<file path="src/rtl/mux_rr_arbiter.sv">
// Round-robin arbiter driving the select of a shared N-to-1 mux.
// Grants are held while requested, up to MAX_HOLD cycles when others wait.
module mux_rr_arbiter #(
  parameter int unsigned N        = 4,
  parameter int unsigned MAX_HOLD = 8
) (
  input  logic                 clk,
  input  logic                 reset,
  input  logic [N-1:0]         req,
  output logic [N-1:0]         gnt,
  output logic [$clog2(N)-1:0] sel,
  output logic                 busy,
  output logic                 preempt
);

  localparam int unsigned SW = $clog2(N);
  localparam int unsigned CW = $clog2(MAX_HOLD + 1);
  localparam logic [CW-1:0] HOLD_MAX = CW'(MAX_HOLD);

  localparam logic [0:0] IDLE  = 1'b0;
  localparam logic [0:0] GRANT = 1'b1;

  logic [0:0]    state, state_n;
  logic [SW-1:0] ptr, ptr_n;
  logic [CW-1:0] cnt, cnt_n;
  logic [SW-1:0] sel_n;
  logic [N-1:0]  gnt_n;
  logic          busy_n;
  logic          preempt_n;

  logic [N-1:0]  owner_oh;
  logic [N-1:0]  others;
  logic [SW-1:0] next_ptr;

  // First set bit of r scanning start, start+1, ... with modulo-N wrap
  function automatic logic [SW-1:0] pick(input logic [N-1:0] r, input logic [SW-1:0] start);
    logic [SW-1:0] res;
    logic [SW-1:0] idx;
    res = start;
    for (int i = N - 1; i >= 0; i--) begin
      idx = start + SW'(i);
      if (r[idx]) res = idx;
    end
    return res;
  endfunction

  assign owner_oh = N'(1) << sel;
  assign others   = req & ~owner_oh;
  assign next_ptr = sel + SW'(1);

  // Next-state and next-output logic
  always_comb begin
    state_n   = state;
    ptr_n     = ptr;
    cnt_n     = cnt;
    sel_n     = sel;
    busy_n    = busy;
    preempt_n = 1'b0;

    case (state)
      IDLE: begin
        busy_n = 1'b0;
        if (|req) begin
          sel_n   = pick(req, ptr);
          busy_n  = 1'b1;
          cnt_n   = CW'(1);
          state_n = GRANT;
        end
      end

      GRANT: begin
        if (!req[sel]) begin
          ptr_n = next_ptr;
          if (|others) begin
            sel_n = pick(others, next_ptr);
            cnt_n = CW'(1);
          end else begin
            busy_n  = 1'b0;
            state_n = IDLE;
          end
        end else if (cnt == HOLD_MAX) begin
          // Timeout only rotates if someone else is waiting; otherwise cnt saturates
          if (|others) begin
            ptr_n     = next_ptr;
            sel_n     = pick(others, next_ptr);
            cnt_n     = CW'(1);
            preempt_n = 1'b1;
          end
        end else begin
          cnt_n = cnt + CW'(1);
        end
      end

      default: begin
        busy_n  = 1'b0;
        state_n = IDLE;
      end
    endcase

    gnt_n = busy_n ? (N'(1) << sel_n) : '0;
  end

  // State and registered outputs
  always_ff @(posedge clk) begin
    if (reset) begin
      state   <= IDLE;
      ptr     <= '0;
      cnt     <= '0;
      sel     <= '0;
      gnt     <= '0;
      busy    <= 1'b0;
      preempt <= 1'b0;
    end else begin
      state   <= state_n;
      ptr     <= ptr_n;
      cnt     <= cnt_n;
      sel     <= sel_n;
      gnt     <= gnt_n;
      busy    <= busy_n;
      preempt <= preempt_n;
    end
  end

endmodule

</file>
<file path="config.mk">
export PLATFORM = asap7
export DESIGN_NAME = mux_rr_arbiter
export DESIGN_NICKNAME = d
export VERILOG_FILES = /design/src/rtl/mux_rr_arbiter.sv
export SDC_FILE = /design/constraint.sdc
export NUM_CORES = 1
export LEC_CHECK = 0
export ABC_CLOCK_PERIOD_IN_PS = 485
export BUFFER_PORTS_ARGS = -buffer_cell BUFx4_ASAP7_75t_R
export CAP_MARGIN = 10
export CORE_MARGIN = 0.5
export CORE_UTILIZATION = 35
export CORNER = TC
export DETAILED_ROUTE_END_ITERATION = 10
export PLACE_DENSITY = 0.58
export SLEW_MARGIN = 10
export SYNTH_ARGS = -nofsm -noshare
export SYNTH_HDL_FRONTEND = slang
export SYNTH_SLANG_ARGS = --single-unit
</file>
<file path="constraint.sdc">
# times in ps, capacitances in fF
create_clock -name clk -period 485 [get_ports clk]
set_input_delay 24.25 -clock clk [delete_from_list [all_inputs] [get_ports clk]]
set_output_delay 24.25 -clock clk [all_outputs]
set_load 0.5 [all_outputs]
</file>
==> results of run 1 <==
cell families after synthesis:
logic type | Yosys count
compound gates | 41
simple gates | 40
buf+inv | 29
flops | 15
xor+xnor | 1
layer usage:
metal / vias to the layer above / wire (um)
M1: 463 / -
M2: 635 / 107
M3: 51 / 137
M6: 0 / 0
M7: - / 0
M4: 9 / 21
M5: 0 / 6
how the worst max path moves through the flow:
stage / startpoint / to / slack, ps / cells after the start
2_1_floorplan: sel[1]$_SDFF_PP0_ / gnt[0]$_SDFF_PP0_ / 182 / 7
3_3_place_gp: sel[1]$_SDFF_PP0_ / gnt[0]$_SDFF_PP0_ / 159 / 6
3_5_place_dp: sel[1]$_SDFF_PP0_ / gnt[0]$_SDFF_PP0_ / 152 / 6
4_1_cts: sel[1]$_SDFF_PP0_ / gnt[0]$_SDFF_PP0_ / 155 / 6
5_1_grt: sel[1]$_SDFF_PP0_ / gnt[0]$_SDFF_PP0_ / 145 / 6
6_report: sel[1]$_SDFF_PP0_ / gnt[0]$_SDFF_PP0_ / 154 / 6
placed cells by master, fill, tap and decap left out, types with 3 or more instances in the layout:
master,count
NAND2x1,5
OR3x1,6
BUFx2,4
DFFHQNx1,15
AO21x1,13
OA21x2,7
NOR3x1,4
INVx1,18
BUFx4,13
AND3x2,3
AND2x2,5
OA211x2,6
OR2x2,3
NOR2x1,5
report_power, final:
part           switching (mW)  internal, mW
clock                  0.0117       0.00840
sequential            0.00672        0.0428
combinational          0.0185        0.0199
through the flow:
stage / util / std cells
final: 0.410 / 183
after global placement: 0.403 / 179
after floorplan: - / 126
after global routing: 0.410 / 183
after CTS: 0.410 / 183
after detailed placement: 0.403 / 179
registers in the layout, indices dropped and copies added (netlist names):
signal   count
preempt      1
sel          2
busy         1
ptr          2
cnt          4
gnt          4
state        1
final cells by class:
class                      count  share of cell area
tap                           48              0.0799
multi-input combinational     82               0.522
sequential                    15               0.250
inverter                      21              0.0558
clock buffer                   4              0.0167
timing repair buffer          13              0.0758
critical path, stage by stage, from the launching register on:
cell and delay [ps]:
DFFHQNx1 96, OR5x1 56, OA31x2 32, OA21x2 26, AND3x2 25, AOI221x1 43
AND3x2 43
==> flow_summary.ini, run 1 <==
[status]
status = completed

[detailed_routing]
postRouteAntennaNets = 0
totalWireLength_um = 273
drtIter0Drc = 20
via_per_inst = 6.33
drc_errors = 0
via_count = 1158
wl_per_cell_um = 1.49
dr.pass1.iters = 3

[setup_path]
r2r-end = gnt[0]$_SDFF_PP0_
start_kind = flip-flop
worstRegToRegCells = 6
crit_type = flip-flop to flip-flop
path_max_fanout = 13
end_kind = flip-flop
arrival_ps = 365
rr_startpoint = sel[1]$_SDFF_PP0_
critPathRequiredTime_ps = 519
r2r_slack_ps = 154

[grt]
grt-ovfl-total = 0
grt_pass1_wl_um = 457
top_usage_layer = M2
grt_pass1_vias = 1095
track_usage = 0.0618
grt_start_max_net_pins = 14
grt_util_m4 = 0.0173
use_m3 = 0.128
grtUsagem2 = 0.133

[hold_path]
hold_depth = 2
holdCritStartpoint = reset
whs_endpoint = cnt[0]$_SDFFE_PP0P_
holdCritPathClass = input port to flip-flop

[yosys]
async_flop_share = 0
yosysUniqueCellTypes = 37
syn_area_um2 = 15.5
synth_fa_ha_area_frac = 0
synth_compound_area_frac = 0.319
synth_comb_area_leader = compound AO/OA/AOI/OAI gates
synth_simple_gate_area_frac = 0.262
yosysTopAreaCellShare = 0.283
ys_ff_latch = 15
yosys_warnings = 1
synthCells = 126
synth_nets = 132
ys.flop_type = DFFHQNx1
synth_xor_area_frac = 0.0104
seq_area_frac_synth = 0.283
synthTopCellsByArea = DFFHQNx1, AO21x1, INVx1
ys_top_cells_by_count = INVx1, DFFHQNx1, AO21x1, OA21x2
synth_top_area_cell = DFFHQNx1
yosysMostFrequentCell = INVx1
postSynthAreaPerCell_um2 = 0.123

[clock_tree]
cts_inserted_buffers = 3
root_buffer = BUFx2
h-tree-depth = 1
clk_pin_slew_ps = 27
cts_resized = 0
ctsLongestPathBuffers = 2
cts_tree = built
clock_latency_ps = 43
cts_setup_buffers = 0
cts_sinks = 15
hold_buffers = 0

[die]
coreArea_um2 = 42.7
die_h_um = 7.65
ios = 14
die_w_um = 7.65
row_count = 24
start_util = 0.362
die_area_um2 = 58.4

[power]
pwr_density_cell_nw_per_um2 = 6170
p_leak_nw = 13.8
power_mw = 0.108
ir_drop_mv = 0.883

[place]
place_area_um2 = 17.2
place.gp.congestion = 0.478
dpl_worst_slack_ps = 152
port_buffers = 13
dpl.hpwl_um = 210

[timing]
holdWs_ps = 1.55
worst_pin_slew_ps = 109
rsz0062_at_grt = false
drv_slew = 0
maxSlewHeadroom = 0.659
setup_tns_ps = 0
fmax_mhz = 3020
clock_skew_ps = 2.71
hold_viol = 0
finalSetupViolations = 0
worst_slack_ps = 154
fin_crit_sh = 0.682
fin_crit_ps = 331

[finish]
num-nets-final = 142
nFillCells = 226
drive_above_1_share = 0.385
diodes = 0
syn2layout_area_growth_pct = 13.3
multi_input_area_um2 = 9.14
final_cell_area_um2 = 17.5
regArea_um2 = 4.37

[job]
max_cap_violations = 0
Note: power is estimated with default switching activity, not from simulation.
==> run 2: changes to the inputs <==
--- a/config.mk
+++ b/config.mk
@@ -5,7 +5,7 @@
 export SDC_FILE = /design/constraint.sdc
 export NUM_CORES = 1
 export LEC_CHECK = 0
-export ABC_CLOCK_PERIOD_IN_PS = 485
+export ABC_CLOCK_PERIOD_IN_PS = 330
 export BUFFER_PORTS_ARGS = -buffer_cell BUFx4_ASAP7_75t_R
 export CAP_MARGIN = 10
 export CORE_MARGIN = 0.5
==> constraint.sdc (replaced) <==
# times in ps, capacitances in fF
create_clock -name clk -period 330 [get_ports clk]
set_input_delay 16.5 -clock clk [delete_from_list [all_inputs] [get_ports clk]]
set_output_delay 16.5 -clock clk [all_outputs]
set_load 0.5 [all_outputs]
==> run 2 against run 1 <==
  * Worst setup slack got worse by 140 ps
  * Clock skew is 0.63 ps higher
  * Clock power grew 98%
  * Global-route usage is essentially flat
  * Die area unchanged
  * Sequential share of layout area is 0.88 points lower
  * Count of clock-buffer cells in the layout unchanged
  * First-iteration DRC count grew to 2.6 times the previous value
  * Register-to-register slack got worse by 140 ps
  * Sequential power increased by 42%
  * Fmax increased by 5.8%
  * Highest routed layer unchanged
==> flow_summary.ini, run 2 (synthesis gave the netlist of run 1 again) <==
[status]
status = completed

[clock_tree]
root_buffer = BUFx2
cts_tree = built
clock_latency_ps = 44
clk_pin_slew_ps = 28
cts_sinks = 15
cts_resized = 0
h-tree-depth = 1
ctsLongestPathBuffers = 2
cts_inserted_buffers = 3

[setup_path]
worstRegToRegCells = 7
rr_startpoint = sel[1]$_SDFF_PP0_
start_kind = flip-flop
path_max_fanout = 8
end_kind = flip-flop
crit_type = flip-flop to flip-flop
critPathMaxStageDelay_ps = 84
critPathRequiredTime_ps = 361
r2r-end = gnt[3]$_SDFF_PP0_
critPathBufInv = 2
crit_family = compound AO/OA/AOI/OAI gates
arrival_ps = 344
cpMaxStageDelayCell = DFFHQNx1
r2r_slack_ps = 17
path_cells = INVx2, OA31x2, OA21x2, AND3x2, AOI221x1, BUFx3, NOR3x1

[place]
place_area_um2 = 17.7
place.gp.congestion = 0.482
port_buffers = 13
placedCellCount = 184
dpl.hpwl_um = 213

[finish]
nFillCells = 211
final_cells = 189
multi_input_area_um2 = 9.14
syn2layout_area_growth_pct = 17.5
reg_top3 = cnt (4), gnt (4)
final_common_cell = INVx1
final_cell_area_um2 = 18.2
drive_above_1_share = 0.411
diodes = 0
num-nets-final = 148
regArea_um2 = 4.37
final_cell_mix = INVx1, DFFHQNx1, AO21x1, BUFx4, OA21x2

[detailed_routing]
postRouteAntennaNets = 0
via_count = 1144
totalWireLength_um = 265
via_per_inst = 6.05
drc_errors = 0
wl_per_cell_um = 1.40
drtIter0Drc = 52
dr.pass1.iters = 3

[power]
power_mw = 0.172
p_leak_nw = 14.8
pwr_density_cell_nw_per_um2 = 9500
ir_drop_mv = 2.08

[grt]
track_usage = 0.0616
grt_start_max_net_pins = 12
grt-ovfl-total = 0
grt_pass1_vias = 1078
grt_pass1_wl_um = 455

[hold_path]
holdCritPathClass = input port to flip-flop
holdCritStartpoint = reset
hold_depth = 3
whs_endpoint = cnt[0]$_SDFFE_PP0P_

[timing]
worst_pin_slew_ps = 76.3
rsz0062_at_grt = false
hold_viol = 0
fin_crit_ps = 313
drv_slew = 0
clock_skew_ps = 3.33
fmax_mhz = 3200
maxSlewHeadroom = 0.762
finalSetupViolations = 0
setup_tns_ps = 0
holdWs_ps = 8.19
fin_crit_sh = 0.948

[die]
start_util = 0.362
coreArea_um2 = 42.7
ios = 14
die_area_um2 = 58.4
row_count = 24
die_w_um = 7.65
die_h_um = 7.65

[job]
max_cap_violations = 0
==> run 2: area by class of cell <==
cell class                 instances  share of cell area
sequential                        15               0.241
inverter                          21              0.0538
timing repair buffer              19               0.101
clock buffer                       4              0.0233
multi-input combinational         82               0.504
tap                               48              0.0771
==> run 2: how the worst max path moves through the flow <==
stage                                  from           endpoint  slack (ps)  cells past startpoint
after floorplan           sel[1]$_SDFF_PP0_  gnt[0]$_SDFF_PP0_          27                      7
after global placement    sel[1]$_SDFF_PP0_  gnt[3]$_SDFF_PP0_          27                      7
after detailed placement  sel[1]$_SDFF_PP0_  gnt[3]$_SDFF_PP0_          19                      7
after CTS                 sel[1]$_SDFF_PP0_  gnt[3]$_SDFF_PP0_          19                      7
after global routing      sel[1]$_SDFF_PP0_  gnt[3]$_SDFF_PP0_           7                      7
final                     sel[1]$_SDFF_PP0_  gnt[3]$_SDFF_PP0_          17                      7
==> run 2: tightest hold or removal path, cell delays in order <==
cell and delay, ps:
BUFx2 13, BUFx4 26, NOR2x1 12
==> run 2: through the flow <==
| step | util | setup WS (ps) |
|---|---|---|
| global route | 0.425 | 6.97 |
| floorplan | - | 26.5 |
| global placement | 0.414 | 26.8 |
| finish | 0.425 | 17.3 |
| detailed placement | 0.414 | 18.8 |
| CTS | 0.425 | 18.8 |
==> run 2: where the power goes <==
part	leakage, nW	switching, mW	total [mW]	internal, mW
clock network	0.512	0.0176	0.0397	0.0220
registers	3.36	0.00757	0.0704	0.0629
logic	10.9	0.0302	0.0624	0.0322
total	14.8	0.0554	0.172	0.117
==> run 2: timing repair <==
item                                   CTS  global route
setup buffers                            0             0
hold buffers                             1             0
endpoints found under the hold margin    2             0
==> run 2: layer usage <==
metal | wire length (um) | track usage
M2 | 100 | 0.134
M3 | 133 | 0.125
M4 | 24 | 0.0223
M5 | 7 | 0.0166
M6 | 0 | 0
M7 | 0 | 0
==> run 3: changes to the inputs <==
--- a/config.mk
+++ b/config.mk
@@ -5,6 +5,7 @@
 export SDC_FILE = /design/constraint.sdc
 export NUM_CORES = 1
 export LEC_CHECK = 0
+export ABC_AREA = 1
 export ABC_CLOCK_PERIOD_IN_PS = 330
 export BUFFER_PORTS_ARGS = -buffer_cell BUFx4_ASAP7_75t_R
 export CAP_MARGIN = 10
@@ -12,7 +13,7 @@
 export CORE_UTILIZATION = 35
 export CORNER = TC
 export DETAILED_ROUTE_END_ITERATION = 10
-export PLACE_DENSITY = 0.58
+export PLACE_DENSITY = 0.57
 export SLEW_MARGIN = 10
 export SYNTH_ARGS = -nofsm -noshare
 export SYNTH_HDL_FRONTEND = slang
==> run 3 against run 2 <==
  * Critical path depth is 2 higher
  * Non-clock buffer count is 1 higher
  * Die area rose by 46%
  * Final cell count up 56%
  * Flip-flop and latch count unchanged
  * First-iteration DRC count fell by 71%
  * Worst hold slack improved by 5.0 ps
  * Via count increased by 48%
  * Critical path type unchanged
  * Highest routed layer unchanged
==> flow_summary.ini, run 3 <==
[yosys]
synth_top_area_cell = DFFHQNx1
ys.flop_type = DFFHQNx1
yosysMostFrequentCell = NOR2x1
yosys_warnings = 1
ys_ff_latch = 15
ys_top_cells_by_count = NOR2x1, NAND2x1, INVx1, OAI21x1, AOI21x1
synthCells = 219
postSynthAreaPerCell_um2 = 0.109
seq_area_frac_synth = 0.183
async_flop_share = 0
synthTopCellsByArea = DFFHQNx1, NOR2x1, NAND2x1
yosysTopAreaCellShare = 0.183
yosysUniqueCellTypes = 30
synth_nets = 225
syn_area_um2 = 23.8

[finish]
drive_above_1_share = 0.174
final_common_cell = NOR2x1
syn2layout_area_growth_pct = 13.8
reg_top3 = cnt (4), gnt (4)
num-nets-final = 242
nFillCells = 364
diodes = 0
final_cell_mix = NOR2x1, NAND2x1, INVx1

[detailed_routing]
drc_errors = 0
wl_per_cell_um = 1.35
dr.pass1.iters = 2
via_per_inst = 5.76
via_count = 1698
postRouteAntennaNets = 0
drtIter0Drc = 15
totalWireLength_um = 399

[status]
status = completed

[setup_path]
rr_startpoint = sel[1]$_SDFF_PP0_
arrival_ps = 344
crit_type = flip-flop to flip-flop
crit_start = sel[1]$_SDFF_PP0_
worstRegToRegCells = 9
end_kind = flip-flop
critPathRequiredTime_ps = 360
path_max_fanout = 11
start_kind = flip-flop
r2r_slack_ps = 16
r2r-end = gnt[3]$_SDFF_PP0_

[clock_tree]
h-tree-depth = 1
clk_pin_slew_ps = 26
cts_tree = built
clock_latency_ps = 42
root_buffer = BUFx2
cts_sinks = 15
ctsLongestPathBuffers = 2
cts_inserted_buffers = 3

[hold_path]
hold_depth = 3
holdCritStartpoint = reset
whs_endpoint = ptr[1]$_SDFFE_PP0P_
holdCritPathClass = input port to flip-flop

[die]
ios = 14
die_w_um = 9.25
die_h_um = 9.25
coreArea_um2 = 66.5
die_area_um2 = 85.6
row_count = 30
start_util = 0.359

[job]
max_cap_violations = 0

[timing]
maxSlewHeadroom = 0.783
fin_crit_ps = 314
worst_pin_slew_ps = 69.4
hold_viol = 0
fin_crit_sh = 0.952
fmax_mhz = 3180
clock_skew_ps = 2.95
holdWs_ps = 13.2
setup_tns_ps = 0
rsz0062_at_grt = false
finalSetupViolations = 0
drv_slew = 0

[grt]
grt_start_max_net_pins = 16
grt-ovfl-total = 0
track_usage = 0.0621
grt_pass1_vias = 1595
grt_pass1_wl_um = 705

[power]
pwr_density_cell_nw_per_um2 = 20000
ir_drop_mv = 3.21
p_leak_nw = 20.0

[place]
place.gp.congestion = 0.529
dpl.hpwl_um = 341
port_buffers = 13
run 3: cell count changes in the layout (fill, tap and decap cells not counted), moves of 5 or more:
cell / before / now
NAND2x1: 5 / 36
AOI21x1: 0 / 19
AO21x1: 13 / 5
NOR2x1: 5 / 40
OA211x2: 6 / 0
INVx1: 18 / 34
OR3x1: 6 / 1
OAI21x1: 2 / 26
run 3: cell type report:
cell class	count	area (um2)	area share
inverters	36	1.76	0.0651
flip-flops and latches	15	4.37	0.161
multi-input cells	160	16.9	0.623
well taps	60	1.75	0.0645
repair buffers	20	2.04	0.0753
clock buffers	4	0.292	0.0108
run 3: through the flow:
step / utilization / total power [mW] / worst slack [ps] / area [um2] / cells
global placement: 0.400 / 0.513 / 11.0 / 26.6 / 289
floorplan: - / 0.468 / 38.2 / 23.8 / 219
CTS: 0.406 / 0.540 / 13.6 / 27.0 / 294
detailed placement: 0.400 / 0.512 / 12.7 / 26.6 / 289
finish: 0.408 / 0.541 / 16.0 / 27.1 / 295
global route: 0.408 / 0.568 / 2.91 / 27.1 / 295
run 3: worst max path at each step:
stage	cells past startpoint	end	slack (ps)
after global routing	9	gnt[3]$_SDFF_PP0_	3
final	9	gnt[3]$_SDFF_PP0_	16
after global placement	11	gnt[1]$_SDFF_PP0_	11
after CTS	11	gnt[1]$_SDFF_PP0_	14
after floorplan	10	gnt[1]$_SDFF_PP0_	38
after detailed placement	11	gnt[1]$_SDFF_PP0_	13
run 3: kinds of logic (layout without fill, tap and decap cells):
family	after synthesis	after routing	synth area share
xor gates and xnor gates	3	3	0.0202
DFF	15	15	0.183
buffers and inverters	44	60	0.110
and+or+nand+nor	98	98	0.399
AOI/OAI and AO/OA	59	59	0.287
run 3: where the power goes:
part	leakage, nW	total [mW]	switching, mW	internal [mW]
logic	16.3	0.422	0.273	0.149
registers	3.36	0.0900	0.0102	0.0798
clock network	0.273	0.0289	0.0165	0.0123
total	20.0	0.541	0.300	0.241
run 3: timing repair:
action / CTS / global route
endpoints found under the setup margin: 0 / 3
gates resized for setup: 0 / 1
hold buffers: 1 / 0
setup buffers: 0 / 1
hold endpoints to repair: 2 / 0
run 3: worst max-delay path: stages (launching register included):
cell,delay (ps)
DFFHQNx1,58
BUFx6f,26
INVx1,32
AOI21x1,22
NOR2x1,36
NAND3x2,36
INVx4,14
AOI211x1,31
OAI21x1,26
NOR2x1,15
run 3: metal layers:
| metal | wire length [um] | vias up | GRT usage |
|---|---|---|---|
| M4 | 20 | 4 | 0.00994 |
| M7 | 0 | - | 0 |
| M5 | 3 | 0 | 0.0133 |
| M3 | 191 | 50 | 0.120 |
| M1 | - | 727 | - |
| M6 | 0 | 0 | 0 |
| M2 | 183 | 917 | 0.157 |
